`src/rtl/uart_rx.sv`:
```
// UART receiver: 8N1/7+parity frames at a selectable baud rate, presented as bytes through a valid/ack handshake.
// Latency: byte valid one cycle after the stop-bit sample; no backpressure on the line, an unacked byte causes overrun.
module uart_rx #(
    parameter int unsigned CLKS_1200   = 8333,
    parameter int unsigned CLKS_2400   = 4167,
    parameter int unsigned CLKS_4800   = 2083,
    parameter int unsigned CLKS_9600   = 1042,
    parameter int unsigned CLKS_115200 = 87
) (
    input  logic       clkRx,
    input  logic       reset,
    input  logic       serialIn,
    input  logic [2:0] baudRateInput,
    input  logic [1:0] parityInput,
    input  logic       dataAck,
    output logic [7:0] dataOut,
    output logic       dataValid,
    output logic       parityError,
    output logic       frameError,
    output logic       overrun,
    output logic       busy
);

    localparam int CW = 16;

    localparam logic [1:0] IDLE  = 2'd0;
    localparam logic [1:0] START = 2'd1;
    localparam logic [1:0] DATA  = 2'd2;
    localparam logic [1:0] STOP  = 2'd3;

    logic          rx_meta;
    logic          rxs;
    logic [1:0]    state;
    logic [CW-1:0] cpb;
    logic [CW-1:0] half_cpb;
    logic [CW-1:0] clk_count;
    logic [2:0]    bit_index;
    logic [7:0]    shift;
    logic [1:0]    par_mode;
    logic          done;
    logic [7:0]    res_data;
    logic          res_perr;
    logic          res_ferr;
    logic [CW-1:0] cpb_sel;
    logic          cpb_sel_ok;

    assign half_cpb = (cpb - CW'(1)) >> 1;
    assign busy     = (state != IDLE);

    always_ff @(posedge clkRx or negedge reset) begin
        if (!reset) begin
            rx_meta <= 1'b1;
            rxs     <= 1'b1;
        end else begin
            rx_meta <= serialIn;
            rxs     <= rx_meta;
        end
    end

    always_comb begin
        cpb_sel    = CW'(CLKS_9600);
        cpb_sel_ok = 1'b1;
        case (baudRateInput)
            3'd0:    cpb_sel = CW'(CLKS_1200);
            3'd1:    cpb_sel = CW'(CLKS_2400);
            3'd2:    cpb_sel = CW'(CLKS_4800);
            3'd3:    cpb_sel = CW'(CLKS_9600);
            3'd4:    cpb_sel = CW'(CLKS_115200);
            default: cpb_sel_ok = 1'b0;
        endcase
    end

    always_ff @(posedge clkRx or negedge reset) begin
        if (!reset) begin
            state     <= IDLE;
            cpb       <= CW'(CLKS_9600);
            clk_count <= '0;
            bit_index <= '0;
            shift     <= '0;
            par_mode  <= '0;
            done      <= 1'b0;
            res_data  <= '0;
            res_perr  <= 1'b0;
            res_ferr  <= 1'b0;
        end else begin
            done <= 1'b0;
            case (state)
                IDLE: begin
                    clk_count <= '0;
                    bit_index <= '0;
                    if (cpb_sel_ok) cpb <= cpb_sel;
                    if (!rxs) begin
                        state    <= START;
                        par_mode <= parityInput;
                    end
                end
                START: begin
                    if (clk_count == half_cpb) begin
                        clk_count <= '0;
                        state     <= rxs ? IDLE : DATA;
                    end else begin
                        clk_count <= clk_count + CW'(1);
                    end
                end
                DATA: begin
                    if (clk_count == cpb - CW'(1)) begin
                        shift[bit_index] <= rxs;
                        clk_count        <= '0;
                        if (bit_index == 3'd7) begin
                            state <= STOP;
                        end else begin
                            bit_index <= bit_index + 3'd1;
                        end
                    end else begin
                        clk_count <= clk_count + CW'(1);
                    end
                end
                default: begin
                    // Return to IDLE mid-stop-bit so a back-to-back start edge is not missed.
                    if (clk_count == cpb - CW'(1)) begin
                        state     <= IDLE;
                        clk_count <= '0;
                        done      <= 1'b1;
                        res_ferr  <= ~rxs;
                        case (par_mode)
                            2'd1: begin
                                res_data <= {1'b0, shift[6:0]};
                                res_perr <= (shift[7] != (^shift[6:0]));
                            end
                            2'd2: begin
                                res_data <= {1'b0, shift[6:0]};
                                res_perr <= (shift[7] != (~^shift[6:0]));
                            end
                            default: begin
                                res_data <= shift;
                                res_perr <= 1'b0;
                            end
                        endcase
                    end else begin
                        clk_count <= clk_count + CW'(1);
                    end
                end
            endcase
        end
    end

    always_ff @(posedge clkRx or negedge reset) begin
        if (!reset) begin
            dataOut     <= '0;
            dataValid   <= 1'b0;
            parityError <= 1'b0;
            frameError  <= 1'b0;
            overrun     <= 1'b0;
        end else begin
            if (done) begin
                if (!dataValid || dataAck) begin
                    dataOut     <= res_data;
                    parityError <= res_perr;
                    frameError  <= res_ferr;
                    dataValid   <= 1'b1;
                end
            end else if (dataAck) begin
                dataValid <= 1'b0;
            end

            if (done && dataValid && !dataAck) begin
                overrun <= 1'b1;
            end else if (dataAck) begin
                overrun <= 1'b0;
            end
        end
    end

endmodule
```
`config.mk`:
```
export PLATFORM = asap7
export DESIGN_NAME = uart_rx
export DESIGN_NICKNAME = d
export VERILOG_FILES = /design/src/rtl/uart_rx.sv
export SDC_FILE = /design/constraint.sdc
export NUM_CORES = 1
export LEC_CHECK = 0
export BUFFER_PORTS_ARGS = -buffer_cell BUFx2_ASAP7_75t_R
export CORE_ASPECT_RATIO = 0.5
export CORE_MARGIN = 1
export CORE_UTILIZATION = 60
export CORNER = BC
export CTS_BUF_LIST = BUFx2_ASAP7_75t_R
export DETAILED_ROUTE_END_ITERATION = 12
export HOLD_SLACK_MARGIN = 6.0
export PLACE_DENSITY = 0.8
export REMOVE_ABC_BUFFERS = 1
export SKIP_LAST_GASP = 1
export SLEW_MARGIN = 10
export SYNTH_ARGS = -nofsm -noshare
export SYNTH_HDL_FRONTEND = slang
export SYNTH_SLANG_ARGS = --single-unit
```
`constraint.sdc`:
```
# times in ps, capacitances in fF
create_clock -name clkRx -period 720 [get_ports clkRx]
set_clock_uncertainty 20 [all_clocks]
set_input_delay 0 -clock clkRx [delete_from_list [all_inputs] [get_ports clkRx]]
set_output_delay 0 -clock clkRx [all_outputs]
set_load 1 [all_outputs]
```
After elaboration in Yosys (flattened, before gate mapping)
Index checks and enable logic that the tools add are counted.
{ "op_classes": {"bitwise_logic": 2, "n_lt_le_gt_ge": 2, "eq_ne": 19, "muxes": 26, "n_addsub": 3, "reduce_logical": 26} }
{ "ops": {"columns": ["op", "count"], "rows": [
  ["14-bit one-hot mux with 4 select lines", 1],
  ["16-bit two-way mux", 2],
  ["16-bit one-hot mux with 2 select lines", 1],
  ["16-bit by 1-bit adder with 16-bit output, second input constant", 1],
  ["16-bit by 15-bit equality test with 1-bit output", 1],
  ["16-bit equality test", 1],
  ["16-bit by 1-bit subtractor with 16-bit output, second input constant", 1],
  ["2-bit two-way mux", 6],
  ["2-bit AND reduction", 6],
  ["2-bit != test, second input constant", 5],
  ["8-bit bitwise mux", 1],
  ["1-bit two-way mux", 8],
  ["8-bit two-way mux", 1],
  ["2-bit nonzero test", 4],
  ["7-bit XNOR reduction", 1],
  ["7-bit XOR reduction", 1],
  ["3-bit by 2-bit equality test with 1-bit output, second input constant", 2],
  ["3-bit equality test, second input constant", 2],
  ["3-bit two-way mux", 2],
  ["2-bit one-hot mux with 3 select lines", 1],
  ["3-bit one-hot mux with 2 select lines", 1],
  ["5-bit AND reduction", 1],
  ["5-bit OR reduction", 1],
  ["2-bit by 1-bit equality test with 1-bit output, second input constant", 2],
  ["other kinds (19)", 25]
]} }
{ "totals": {"ff_bits": 72, "inputBits": 9, "elab_cells": 95, "output_inout_bits": 13} }

Longest topological paths before layout
Gate-level depths: netlist of the first run.
{ "logic_depth": {"depth_word": 5, "ltp_mapped": 11, "ltp_nobuf": 7} }

Worst setup path after synthesis of the first run
OpenSTA, ideal clock, no wires.
{ "synth_path": {"path_kind": "flip-flop to flip-flop", "start": "register clk_count[1]", "end": "register clk_count[15]", "required_time_ps": 685.5, "path_slack_ps": 417.0, "arrival_time_ps": 268.5, "setup_time_ps": 14.5, "path_buffers": 1, "synth_period_minus_slack_ps": 303.0, "stages_incl_launch_ff": 9, "path_cell_list": "DFFASRHQNx1 BUFx6f OR5x1 OR4x1 OR4x1 OR3x1 OR3x1 XOR2x2 AND2x4"} }
{ "synth_via": {"elab_chain_cells": 3, "word_cells_on_any_way": 6, "cone_classes": "add/sub: 1; eq/ne: 2; mux: 3"} }
{ "synth_lines": {"columns": ["item", "line_no", "rtl"], "rows": [
  ["from (decl)", "36", "logic [CW-1:0] clk_count;"],
  ["from (signal assigned)", "102", "clk_count <= clk_count + CW'(1);"],
  ["from (signal assigned)", "115", "clk_count <= clk_count + CW'(1);"],
  ["from (signal assigned)", "140", "clk_count <= clk_count + CW'(1);"],
  ["16-bit by 1-bit adder with 16-bit output, or another cell as far along", "102, 115, 140", null],
  ["16-bit two-way mux (on tied branches)", "106, 120, 98", null],
  ["16-bit one-hot mux with 2 select lines *", "87", "case (state)"]
]} }
Mark *: on every way between the ends. The rest lies on a longest branch, timed or not.
A chain may end at the register's enable or synchronous reset.

Final worst setup path of the first run
{ "layout_path": {"start": "register cpb[1]", "end": "register res_ferr"} }
{ "layout_via": {"elab_chain_cells": 3} }
{ "layout_lines": {"columns": ["item", "line_no", "rtl"], "rows": [
  ["from (decl)", "34", "logic [CW-1:0] cpb;"],
  ["from (signal assigned)", "76", "cpb <= CW'(CLKS_9600);"],
  ["from (signal assigned)", "91", "if (cpb_sel_ok) cpb <= cpb_sel;"],
  ["16-bit by 1-bit subtractor with 16-bit output", "120", "if (clk_count == cpb - CW'(1)) begin"],
  ["16-bit equality test", "120", null],
  ["2-bit AND reduction (no source line)", null, null],
  ["to (signal assigned)", "124", "res_ferr <= ~rxs;"],
  ["to (decl)", "43", "logic res_ferr;"]
]} }
No other way between the ends.

==> reports/qor.tcl, run 1 <==
set qor(m2Wirelength_um) 386
set qor(ys_types) 38
set qor(synth.yosys.seq_area_share) 0.3943
set qor(yosys_most_used_dff) {DFFASRHQNx1}
set qor(area_delta_synth_final_pct) 13.16
set qor(antenna-diode-count) 0
set qor(initial_utilization) 0.6197
set qor(grt_first_pass_wirelength_um) 1808
set qor(tritoncts) {done}
set qor(area_occupied_by_multi_input_gates_um2) 32.72
set qor(clock_tree.root_cell) {BUFx2}
set qor(grt_max_degree) 61
set qor(cts_repair_resize_count) 0
set qor(nets) 571
set qor(total_design_power_w) 0.0005136
set qor(routed-wl-m4_um) 119
set qor(synth.avg_cell_area_um2) 0.1414
set qor(clk_pin_slew_worst_paths_ps) 26
set qor(hold_viol) 0
set qor(global_route.overflow_total) 0
set qor(cts-buffers-inserted) 9
set qor(holdBufCountCts) 54
set qor(floorplan.core_area_um2) 100.8
set qor(crit_slowest_cell) {OR5x1}
set qor(die-area_um2) 151.4
set qor(max-cap-violations) 0
set qor(hold-worst-slack_ps) 8.866
set qor(first_global_vias) 3925
set qor(slew_viol_final) 0
set qor(final_cell_mix) {BUFx2, DFFASRHQNx1, TIEHIx1}
set qor(cp-end-kind) {flip-flop}
set qor(relSlewSlack) 0.3746
set qor(cp_cell_sequence) {AND4x2 -> XNOR2x2 -> XNOR2x1 -> OR5x1 -> OR5x1 -> NOR2x1 -> OA21x2}
set qor(synthArstFlopShare) 1.000
set qor(grt_setup_unrepaired) {no}
set qor(floorplan.io_pins) 22
set qor(run_status) {complete, no violations}
set qor(drt-initial-drc-count) 102
set qor(dp.final_hpwl_um) 735
set qor(detailroute.via_count) 4436
set qor(dieWidth_um) 16.43
set qor(share_of_final_layout_standard_cells_stronger_than_drive_strength_1) 0.3369
set qor(io_buffers) 21
set qor(m3WireLength_um) 555
set qor(timing.critical_path.required_ps) 735
set qor(dr.pass1.iters) 4
set qor(drt-total-wl_um) 1089
set qor(layout.area.seq_um2) 24.64
set qor(pin_slew_with_the_least_headroom_to_its_limit_ps) 200.1
set qor(power.density_cell_area_mw_per_mm2) 7263
set qor(clock_sink_count) 65
set qor(fin_tns_setup_ps) 0
set qor(most_common_cell_after_layout_fill_and_taps_aside) {BUFx2}
set qor(finalCriticalPeriod_ps) 424.3
set qor(post_drt_wl_per_cell_um) 1.759
set qor(cp_max_fanout) 27
set qor(netlist_area_um2) 62.49
set qor(postSynthCellCount) 442
set qor(timing.critical_path.from_type) {flip-flop}
set qor(cts_htree_levels) 3
set qor(ir_worst_vdd_mv) 2.044
set qor(final_cell_area_um2) 70.71
set qor(std_cell_rows) 26
set qor(p_leak_nw) 35.76
set qor(placedInstanceArea_um2) 65.57
set qor(nFillCells) 512
set qor(grt_usage) 0.09189
set qor(drtAntennaViolNets) 0
set qor(crit_arrival_ps) 439
set qor(yosysWarnings) 1
set qor(worst_skew_pair.late_latency_ps) 48
set qor(crit_buf_inv) 0
set qor(synth_seq_cells) 65
set qor(avg_vias_per_cell) 7.166
set qor(gp_congestion) 0.5726
set qor(timing.final.crit_share) 0.5894
set qor(max_freq_mhz) 2357
set qor(worst_path_dominant_cell_family) {simple AND/OR/NAND/NOR gates}
set qor(cell_repeated_most_along_the_worst_path) {OR5x1}
set qor(worstHoldPathType) {primary input to flip-flop}
set qor(die_h_um) 9.216
set qor(crit_type) {flip-flop to flip-flop}
set qor(clock_path_buffers) 2
set qor(drc) 0
set qor(setup_viol_count_final) 0
set qor(postCtsSetupBuffers) 0
set qor(max_stage_delay_on_crit_path_ps) 88
-- worst reg2reg max path: cells and delay by family (launching register included) --
kind / cells / stage delay (ps)
compound gates: 1 / 28
simple gates: 4 / 242
xor+xnor: 2 / 49
flops: 1 / 73
-- power by group --
part | switching, W | leakage (nW) | internal, W
combinational | 0.000113 | 28.0 | 0.000144
sequential | 0.0000534 | 6.95 | 0.000126
clock | 0.0000543 | 0.783 | 0.0000224
total | 0.000221 | 35.8 | 0.000292
-- stage by stage --
| stage | util | worst slack (ps) | cells |
|---|---|---|---|
| 4_1_cts | 0.7013 | 298.7 | 619 |
| 3_3_place_gp | 0.6502 | 307.5 | 549 |
| 3_5_place_dp | 0.6502 | 304.1 | 549 |
| 6_report | 0.7013 | 295.7 | 619 |
| 5_1_grt | 0.7013 | 284.4 | 619 |
| 2_1_floorplan | - | 329.2 | 476 |
-- sequential cells by signal, indices dropped and copies added (netlist names) --
register / cells
dataOut: 8
cpb: 9
done: 1
overrun: 1
bit_index: 3
state: 2
res_data: 8
res_perr: 1
parityError: 1
res_ferr: 1
rxs: 1
rx_meta: 1
dataValid: 1
clk_count: 16
par_mode: 2
shift: 8
frameError: 1
-- synthesized netlist by cell type, types with 2 or more instances --
master / n / area, um^2
NOR2x1: 13 / 1.137
BUFx4f: 3 / 0.3499
OA21x2: 24 / 2.449
AND3x1: 30 / 2.624
DFFASRHQNx1: 65 / 24.64
AO21x1: 12 / 1.050
BUFx6f: 5 / 0.7290
NOR3x1: 8 / 1.283
AO221x1: 2 / 0.2916
INVx1: 53 / 2.318
AND2x2: 17 / 1.487
OA22x2: 2 / 0.2916
AOI21x1: 13 / 1.516
XOR2x2: 16 / 2.566
OR2x2: 9 / 0.7873
OR4x1: 9 / 0.9185
BUFx3: 6 / 0.5249
OA211x2: 4 / 0.4666
XNOR2x2: 23 / 3.689
OR3x1: 25 / 2.187
AND5x1: 9 / 1.050
AOI211x1: 6 / 1.050
NAND2x1: 29 / 2.537
BUFx2: 16 / 1.166
AO22x1: 2 / 0.2624
OR5x1: 4 / 0.4666
AND4x1: 11 / 1.123
OAI21x1: 10 / 1.166
AO32x1: 7 / 0.8165
-- routing by layer --
metal,global-route usage,vias to the layer above
M7,0,-
M1,-,1686
M5,0.02527,2
M3,0.1887,300
M2,0.2099,2415
M4,0.02367,33
M6,0,0
-- cell type report --
type	count	area share
inverter	53	0.03278
tap	52	0.02144
multi-input combinational	293	0.4627
clock buffer	9	0.009278
tie	65	0.04021
timing repair buffer	75	0.07732
sequential	65	0.3485
clock inverter	7	0.007835
-- cells by family after synthesis --
| family | share of synthesized area |
|---|---|
| buf+inv | 0.08143 |
| xor+xnor | 0.1029 |
| simple gates | 0.2611 |
| compound gates | 0.1596 |
| other cells | 0.0007000 |
| flops | 0.3943 |
-- worst paths after layout --
| check | slack [ps] | end | depth (start not counted) | from |
|---|---|---|---|---|
| setup / recovery | 296 | res_ferr | 7 | cpb[1] |
| hold / removal | 9 | dataValid | 8 | dataAck |
| setup reg to reg | 296 | res_ferr | 7 | cpb[1] |
| hold reg to reg | 12 | rxs | 1 | rx_meta |
| min in group asynchronous | 13 | rxs | 8 | reset |
| max in group asynchronous | 583 | clk_count[0] | 8 | reset |
Note: power is estimated with default switching activity, not from simulation.
==> inputs of run 2 (changes only) <==
CORE_UTILIZATION = 57   (was 60)
clock period = 350 ps   (was 720 ps; I/O delays follow)
==> run 2 against run 1 <==
  * Die area rose by 4.4%
  * Critical path depth grew 1
  * Core utilization down 3.0 points
  * Final area up 2.0%
  * Routed wire length is 0.92% higher
  * Non-clock buffer count increased by 15
  * Setup slack got worse by 280 ps
  * First-iteration DRC count is 26% lower
  * Final cell count is 2.7% higher
  * Clock-buffer cell count is 1 higher
  * Hold slack gained 1.8 ps
  * Via count fell by 0.25%
  * Critical path type unchanged
  * Largest power group unchanged
==> reports/qor.tcl, run 2 (synthesized netlist as in run 1, its figures left out) <==
set qor(worst_skew_pair.late_latency_ps) 48 ;# about the same
set qor(most_common_cell_after_layout_fill_and_taps_aside) {BUFx2}
set qor(drt-total-wl_um) 1099 ;# +0.92%
set qor(regMostFlops) {clk_count}
set qor(floorplan.core_area_um2) 107.5 ;# +6.6%
set qor(clock_tree.root_cell) {BUFx2}
set qor(final_cell_area_um2) 72.16 ;# +2.0%
set qor(io_buffers) 21 ;# unchanged
set qor(largest_register_ffs) 16 ;# unchanged
set qor(cp-end-kind) {flip-flop}
set qor(cts_htree_levels) 3 ;# unchanged
set qor(drt-initial-drc-count) 75 ;# -26%
set qor(cts_repair_resize_count) 0 ;# unchanged
set qor(routed-wl-m4_um) 112 ;# -5.9%
set qor(crit_type) {flip-flop to flip-flop}
set qor(die-area_um2) 158.1 ;# +4.4%
set qor(r2r_cells) 8 ;# +1
set qor(worst_path_dominant_cell_family) {simple AND/OR/NAND/NOR gates}
set qor(m2Wirelength_um) 396 ;# +2.6%
set qor(area_delta_synth_final_pct) 15.47
set qor(max_freq_mhz) 2985 ;# +27%
set qor(grt_setup_unrepaired) {no}
set qor(worstHoldPathType) {primary input to asynchronous set/reset pin}
set qor(max_stage_delay_on_crit_path_ps) 68 ;# -21 ps
set qor(run_status) {complete, no violations}
set qor(ir_worst_vdd_mv) 4.302 ;# +110%
set qor(p_leak_nw) 37.32 ;# +4.4%
set qor(timing.critical_path.from_type) {flip-flop}
set qor(dp_slack_ps) 19.72 ;# -284.4 ps
set qor(postLayoutSetupSlackWorst_ps) 14.95 ;# -280.7 ps
set qor(tritoncts) {done}
set qor(m3WireLength_um) 569 ;# +2.5%
set qor(r2r_setup_slack_ps) 15 ;# -281 ps
set qor(final_cell_mix) {BUFx2, DFFASRHQNx1, TIEHIx1}
set qor(global_route.overflow_total) 0 ;# unchanged
set qor(startpoint) {cpb[0]}
set qor(crit_slowest_cell) {DFFASRHQNx1}
set qor(dr.pass1.iters) 4 ;# unchanged
set qor(reg_top3) {clk_count x16, cpb x9}
set qor(antenna-diode-count) 0 ;# unchanged
set qor(cp_max_fanout) 21 ;# -22%
set qor(drtAntennaViolNets) 0 ;# unchanged
set qor(drc) 0 ;# unchanged
set qor(timing.critical_path.required_ps) 374 ;# -360 ps
set qor(grt_max_degree) 35 ;# -43%
set qor(r2r_end) {bit_index[1]}
set qor(share_of_final_layout_standard_cells_stronger_than_drive_strength_1) 0.3540 ;# +0.01709
set qor(nets) 586 ;# +2.6%
set qor(max-cap-violations) 0 ;# unchanged
set qor(placedInstanceArea_um2) 66.91 ;# +2.0%
set qor(grt_first_pass_wirelength_um) 1869 ;# +3.4%
set qor(gp_congestion) 0.5785 ;# +1.0%
set qor(dieWidth_um) 16.81 ;# +2.3%
set qor(total_design_power_w) 0.001076 ;# +110%
set qor(relSlewSlack) 0.6604 ;# +0.2858
set qor(cp_cell_sequence) {AND4x2 -> XNOR2x2 -> XNOR2x1 -> OR5x1 -> OR5x1 -> BUFx6f -> OR4x1 -> AO21x1}
set qor(clk_pin_slew_worst_paths_ps) 28 ;# +2 ps
set qor(pin_slew_with_the_least_headroom_to_its_limit_ps) 108.7 ;# -91.45 ps
set qor(avg_vias_per_cell) 6.958 ;# -2.9%
set qor(detailroute.via_count) 4425 ;# -0.25%
set qor(die_h_um) 9.404 ;# +2.0%
set qor(post_drt_wl_per_cell_um) 1.728 ;# -1.8%
set qor(finalCriticalPeriod_ps) 335.1 ;# -89.28 ps
set qor(floorplan.io_pins) 22 ;# unchanged
set qor(std_cell_rows) 27 ;# +3.8%
set qor(crit_buf_inv) 1 ;# +1
set qor(setup_viol_count_final) 0 ;# unchanged
set qor(slew_viol_final) 0 ;# unchanged
set qor(hold_viol) 0 ;# unchanged
set qor(crit_arrival_ps) 359 ;# -79 ps
set qor(clock_sink_count) 65 ;# unchanged
set qor(first_global_vias) 4036 ;# +2.8%
set qor(initial_utilization) 0.5815 ;# -0.03826
set qor(timing.final.crit_share) 0.9573 ;# +0.3679
set qor(cts-buffers-inserted) 9 ;# unchanged
set qor(critical_path.reg2reg.startpoint) {cpb[0]}
set qor(dp.final_hpwl_um) 774.4 ;# +5.4%
set qor(power.density_cell_area_mw_per_mm2) 14920 ;# +110%
set qor(clock_path_buffers) 2 ;# unchanged
set qor(grt_usage) 0.08990 ;# -0.001991
set qor(cell_repeated_most_along_the_worst_path) {OR5x1}
run 2: cell types whose count changed in the layout (fill, tap and decap cells not counted), sizes merged:
| cell | delta |
|---|---|
| BUF | +16 |
| INV | -1 |
run 2: report_power, final:
group          leakage (nW)  switching [W]  internal, W  total [W]
clock                 0.810       0.000111    0.0000493   0.000161
sequential             6.95      0.0000663     0.000256   0.000323
combinational          29.6       0.000279     0.000315   0.000593
run 2: layout make-up:
| class | instances | area (um^2) |
|---|---|---|
| inverter | 53 | 2.318 |
| tie | 65 | 2.843 |
| clock inverter | 6 | 0.5103 |
| multi-input combinational | 293 | 32.72 |
| tap | 54 | 1.575 |
| clock buffer | 10 | 0.7290 |
| fill | 530 | 35.31 |
| sequential | 65 | 24.64 |
| timing repair buffer | 90 | 6.823 |
run 2: worst reg2reg max path: stages, from the launching register on:
cell	delay, ps
DFFASRHQNx1	68
AND4x2	44
XNOR2x2	30
XNOR2x1	14
OR5x1	32
OR5x1	50
BUFx6f	29
OR4x1	30
AO21x1	16
run 2: metal layers:
metal	vias to the layer above	track usage	share of wire
M1	1717	-	-
M3	275	0.1889	0.52
M6	0	0	0
M4	27	0.02656	0.10
M7	-	0	0
M2	2406	0.2018	0.36
M5	0	0.01852	0.018
run 2: timing repair:
action,in CTS,in global routing
setup buffers,0,0
hold buffers,55,0
hold endpoints to repair,89,0
run 2: worst max-delay path by stage:
stage	to	slack [ps]	cells after the start
2_1_floorplan	res_ferr	-41	7
3_3_place_gp	bit_index[1]	22	8
3_5_place_dp	bit_index[1]	20	8
4_1_cts	shift[2]	17	8
5_1_grt	shift[2]	8	8
6_report	bit_index[1]	15	8
run 2: through the flow:
stage / setup TNS [ps] / hold slack (ps) / util / instances
global route: 0 / 7.248 / 0.6714 / 636
CTS: 0 / 8.789 / 0.6714 / 636
global placement: 0 / -18.91 / 0.6226 / 565
finish: 0 / 10.69 / 0.6714 / 636
floorplan: -282.0 / -45.79 / - / 476
detailed placement: 0 / -18.78 / 0.6226 / 565
==> inputs of run 3 (changes only) <==
BUFFER_PORTS_ARGS = unset   (was -buffer_cell BUFx2_ASAP7_75t_R)
CORE_UTILIZATION = 59   (was 57)
DONT_BUFFER_PORTS = 1   (was unset)
clock period = 285 ps   (was 350 ps; I/O delays follow)
==> run 3 against run 2 <==
  * The run now ends with negative setup slack unresolved
  * Setup slack lost 31 ps
  * Die area fell by 2.8%
  * Register-to-register slack lost 31 ps
  * Core utilization grew 7.3 points
  * Final cell count grew 5.0%
  * Hold slack better by 0.58 ps
  * Via count grew 6.9%
  * Routed wire length grew 10%
  * Largest power group unchanged
==> reports/qor.tcl, run 3 (synthesized netlist as in run 1, its figures left out) <==
set qor(run_status) {finished with violations}
set qor(violations_in_the_final_reports) {negative setup slack}
set qor(largest_register_ffs) 16 ;# unchanged
set qor(crit_arrival_ps) 316 ;# -43 ps
set qor(worst_skew_pair.late_latency_ps) 48 ;# about the same
set qor(tritoncts) {done}
set qor(finish.cell_count_without_fillers) 668 ;# +5.0%
set qor(share_of_final_layout_standard_cells_stronger_than_drive_strength_1) 0.3945 ;# +0.04053
set qor(grt_first_pass_wirelength_um) 1977 ;# +5.8%
set qor(finalCriticalPeriod_ps) 300.9 ;# -34.18 ps
set qor(dp.final_hpwl_um) 810.6 ;# +4.7%
set qor(initial_utilization) 0.6128 ;# +0.03134
set qor(floorplan.core_area_um2) 102.0 ;# -5.1%
set qor(r2r_setup_slack_ps) -16 ;# -31 ps
set qor(ir_worst_vdd_mv) 5.814 ;# +35%
set qor(hold-worst-slack_ps) 11.27 ;# +0.5802 ps
set qor(first_global_vias) 4236 ;# +5.0%
set qor(most_common_cell_after_layout_fill_and_taps_aside) {BUFx2}
set qor(area_occupied_by_multi_input_gates_um2) 33.13 ;# +1.2%
set qor(area_delta_synth_final_pct) 21.47
set qor(detailroute.via_count) 4729 ;# +6.9%
set qor(clock_tree.root_cell) {BUFx2}
set qor(slew_viol_final) 0 ;# unchanged
set qor(postLayoutSetupSlackWorst_ps) -15.88 ;# -30.82 ps
set qor(timing.final.crit_share) 1.056 ;# +0.09840
set qor(max-cap-violations) 0 ;# unchanged
set qor(cp-end-kind) {flip-flop}
set qor(global_route.overflow_total) 0 ;# unchanged
set qor(floorplan.io_pins) 22 ;# unchanged
set qor(std_cell_rows) 26 ;# -3.7%
set qor(nets) 620 ;# +5.8%
set qor(drt-initial-drc-count) 122 ;# +63%
set qor(drc) 0 ;# unchanged
set qor(drt-total-wl_um) 1214 ;# +10%
set qor(crit_slowest_cell) {DFFASRHQNx1}
set qor(gp_congestion) 0.5629 ;# -2.7%
set qor(grt_usage) 0.09708 ;# +0.007185
set qor(regMostFlops) {clk_count}
set qor(crit_type) {flip-flop to flip-flop}
set qor(post_drt_wl_per_cell_um) 1.817 ;# +5.2%
set qor(pin_slew_with_the_least_headroom_to_its_limit_ps) 227.9 ;# +119.2 ps
set qor(layout.area.seq_um2) 24.64 ;# unchanged
set qor(clk_pin_slew_worst_paths_ps) 27 ;# about the same
set qor(total_design_power_w) 0.001451 ;# +35%
set qor(dieWidth_um) 16.55 ;# -1.5%
set qor(relSlewSlack) 0.2880 ;# -0.3724
set qor(die-area_um2) 153.6 ;# -2.8%
set qor(worstHoldPathType) {primary input to asynchronous set/reset pin}
set qor(drtAntennaViolNets) 0 ;# unchanged
set qor(nFillCells) 461 ;# -13%
set qor(antenna-diode-count) 0 ;# unchanged
set qor(setup_viol_count_final) 37 ;# +37
set qor(reg_top3) {clk_count x16, cpb x9}
set qor(cts_htree_levels) 3 ;# unchanged
set qor(die_h_um) 9.277 ;# -1.4%
set qor(p_leak_nw) 42.20 ;# +13%
set qor(clock_sink_count) 65 ;# unchanged
set qor(clock_path_buffers) 2 ;# unchanged
set qor(final_cell_area_um2) 75.90 ;# +5.2%
set qor(avg_vias_per_cell) 7.079 ;# +1.8%
set qor(routed-wl-m4_um) 133 ;# +19%
set qor(hold_viol) 0 ;# unchanged
set qor(m3WireLength_um) 620 ;# +9.0%
set qor(max_freq_mhz) 3324 ;# +11%
set qor(place_inst) 579 ;# +2.5%
set qor(cp_max_fanout) 6 ;# -71%
set qor(cp_cell_sequence) {BUFx3 -> AND5x2 -> AND2x4 -> XOR2x2 -> OR5x1 -> OR5x1 -> BUFx3 -> OR4x1 -> OAI21x1}
set qor(timing.critical_path.required_ps) 300 ;# -74 ps
set qor(dr.pass1.iters) 3 ;# -1
set qor(post-route-util) 0.7444 ;# +0.07294
set qor(placedInstanceArea_um2) 68.73 ;# +2.7%
set qor(power.density_cell_area_mw_per_mm2) 19110 ;# +28%
set qor(timing.critical_path.from_type) {flip-flop}
set qor(cts-buffers-inserted) 9 ;# unchanged
set qor(grt_max_degree) 61 ;# +74%
set qor(final_cell_mix) {BUFx2, DFFASRHQNx1, TIEHIx1}
set qor(max_stage_delay_on_crit_path_ps) 50 ;# -17 ps
set qor(m2Wirelength_um) 433 ;# +9.3%
set qor(grt_setup_unrepaired) {yes}
set qor(io_buffers) 0 ;# -100%
run 3: changes by cell type in the layout (fill, tap and decap cells not counted), sizes merged:
cell	before	now
BUF	100	134
run 3: layout make-up:
cell class	count	share of cell area
repair buffers	124	0.1347
clock inverters	6	0.006723
inverters	53	0.03054
multi-input cells	293	0.4364
flip-flops and latches	65	0.3246
tie cells	65	0.03746
clock buffers	10	0.009604
well taps	52	0.01998
run 3: power by group:
part | internal (W) | switching [W]
Clock | 0.0000606 | 0.000140
Combinational | 0.000476 | 0.000401
Sequential | 0.000315 | 0.0000579
Total | 0.000851 | 0.000599
run 3: metal layers:
metal,vias to the layer above,share of wire,global-route usage
M1,1785,-,-
M2,2600,0.36,0.2287
M3,312,0.51,0.1976
M4,32,0.11,0.02290
M5,0,0.021,0.02306
M6,0,0,0
M7,-,0,0
run 3: through the flow:
step / setup WS, ps / TNS, ps
after floorplan: -105.8 / -1894
final: -15.88 / -331.6
after detailed placement: -8.376 / -116.7
after CTS: -11.78 / -171.2
after global routing: -20.30 / -470.2
after global placement: -5.909 / -65.74
run 3: worst paths after layout:
kind	start	cells past startpoint	end
worst min register to register	rx_meta	1	rxs
worst min-delay path	reset	8	rxs
min in group clkRx	rx_meta	1	rxs
worst max-delay path	cpb[2]	9	res_data[7]
max in group asynchronous	reset	8	state[1]
worst max register to register	cpb[2]	9	res_data[7]
run 3: what timing repair did:
action | in CTS | in global routing
resized for setup | 6 | 3
setup buffers | 0 | 3
pin swaps | 7 | 9
endpoints found under the hold margin | 89 | 0
setup endpoints to repair | 27 | 38
hold buffers | 68 | 0
cloned | 2 | 0
run 3: worst max-delay path, delay by kind of cell, from the launching register on:
kind | cells | cell delay (ps)
flip-flops | 1 | 50
AO/OA/AOI/OAI | 1 | 7
AND/OR/NAND/NOR | 5 | 148
XOR/XNOR | 1 | 19
buffers and inverters | 2 | 43
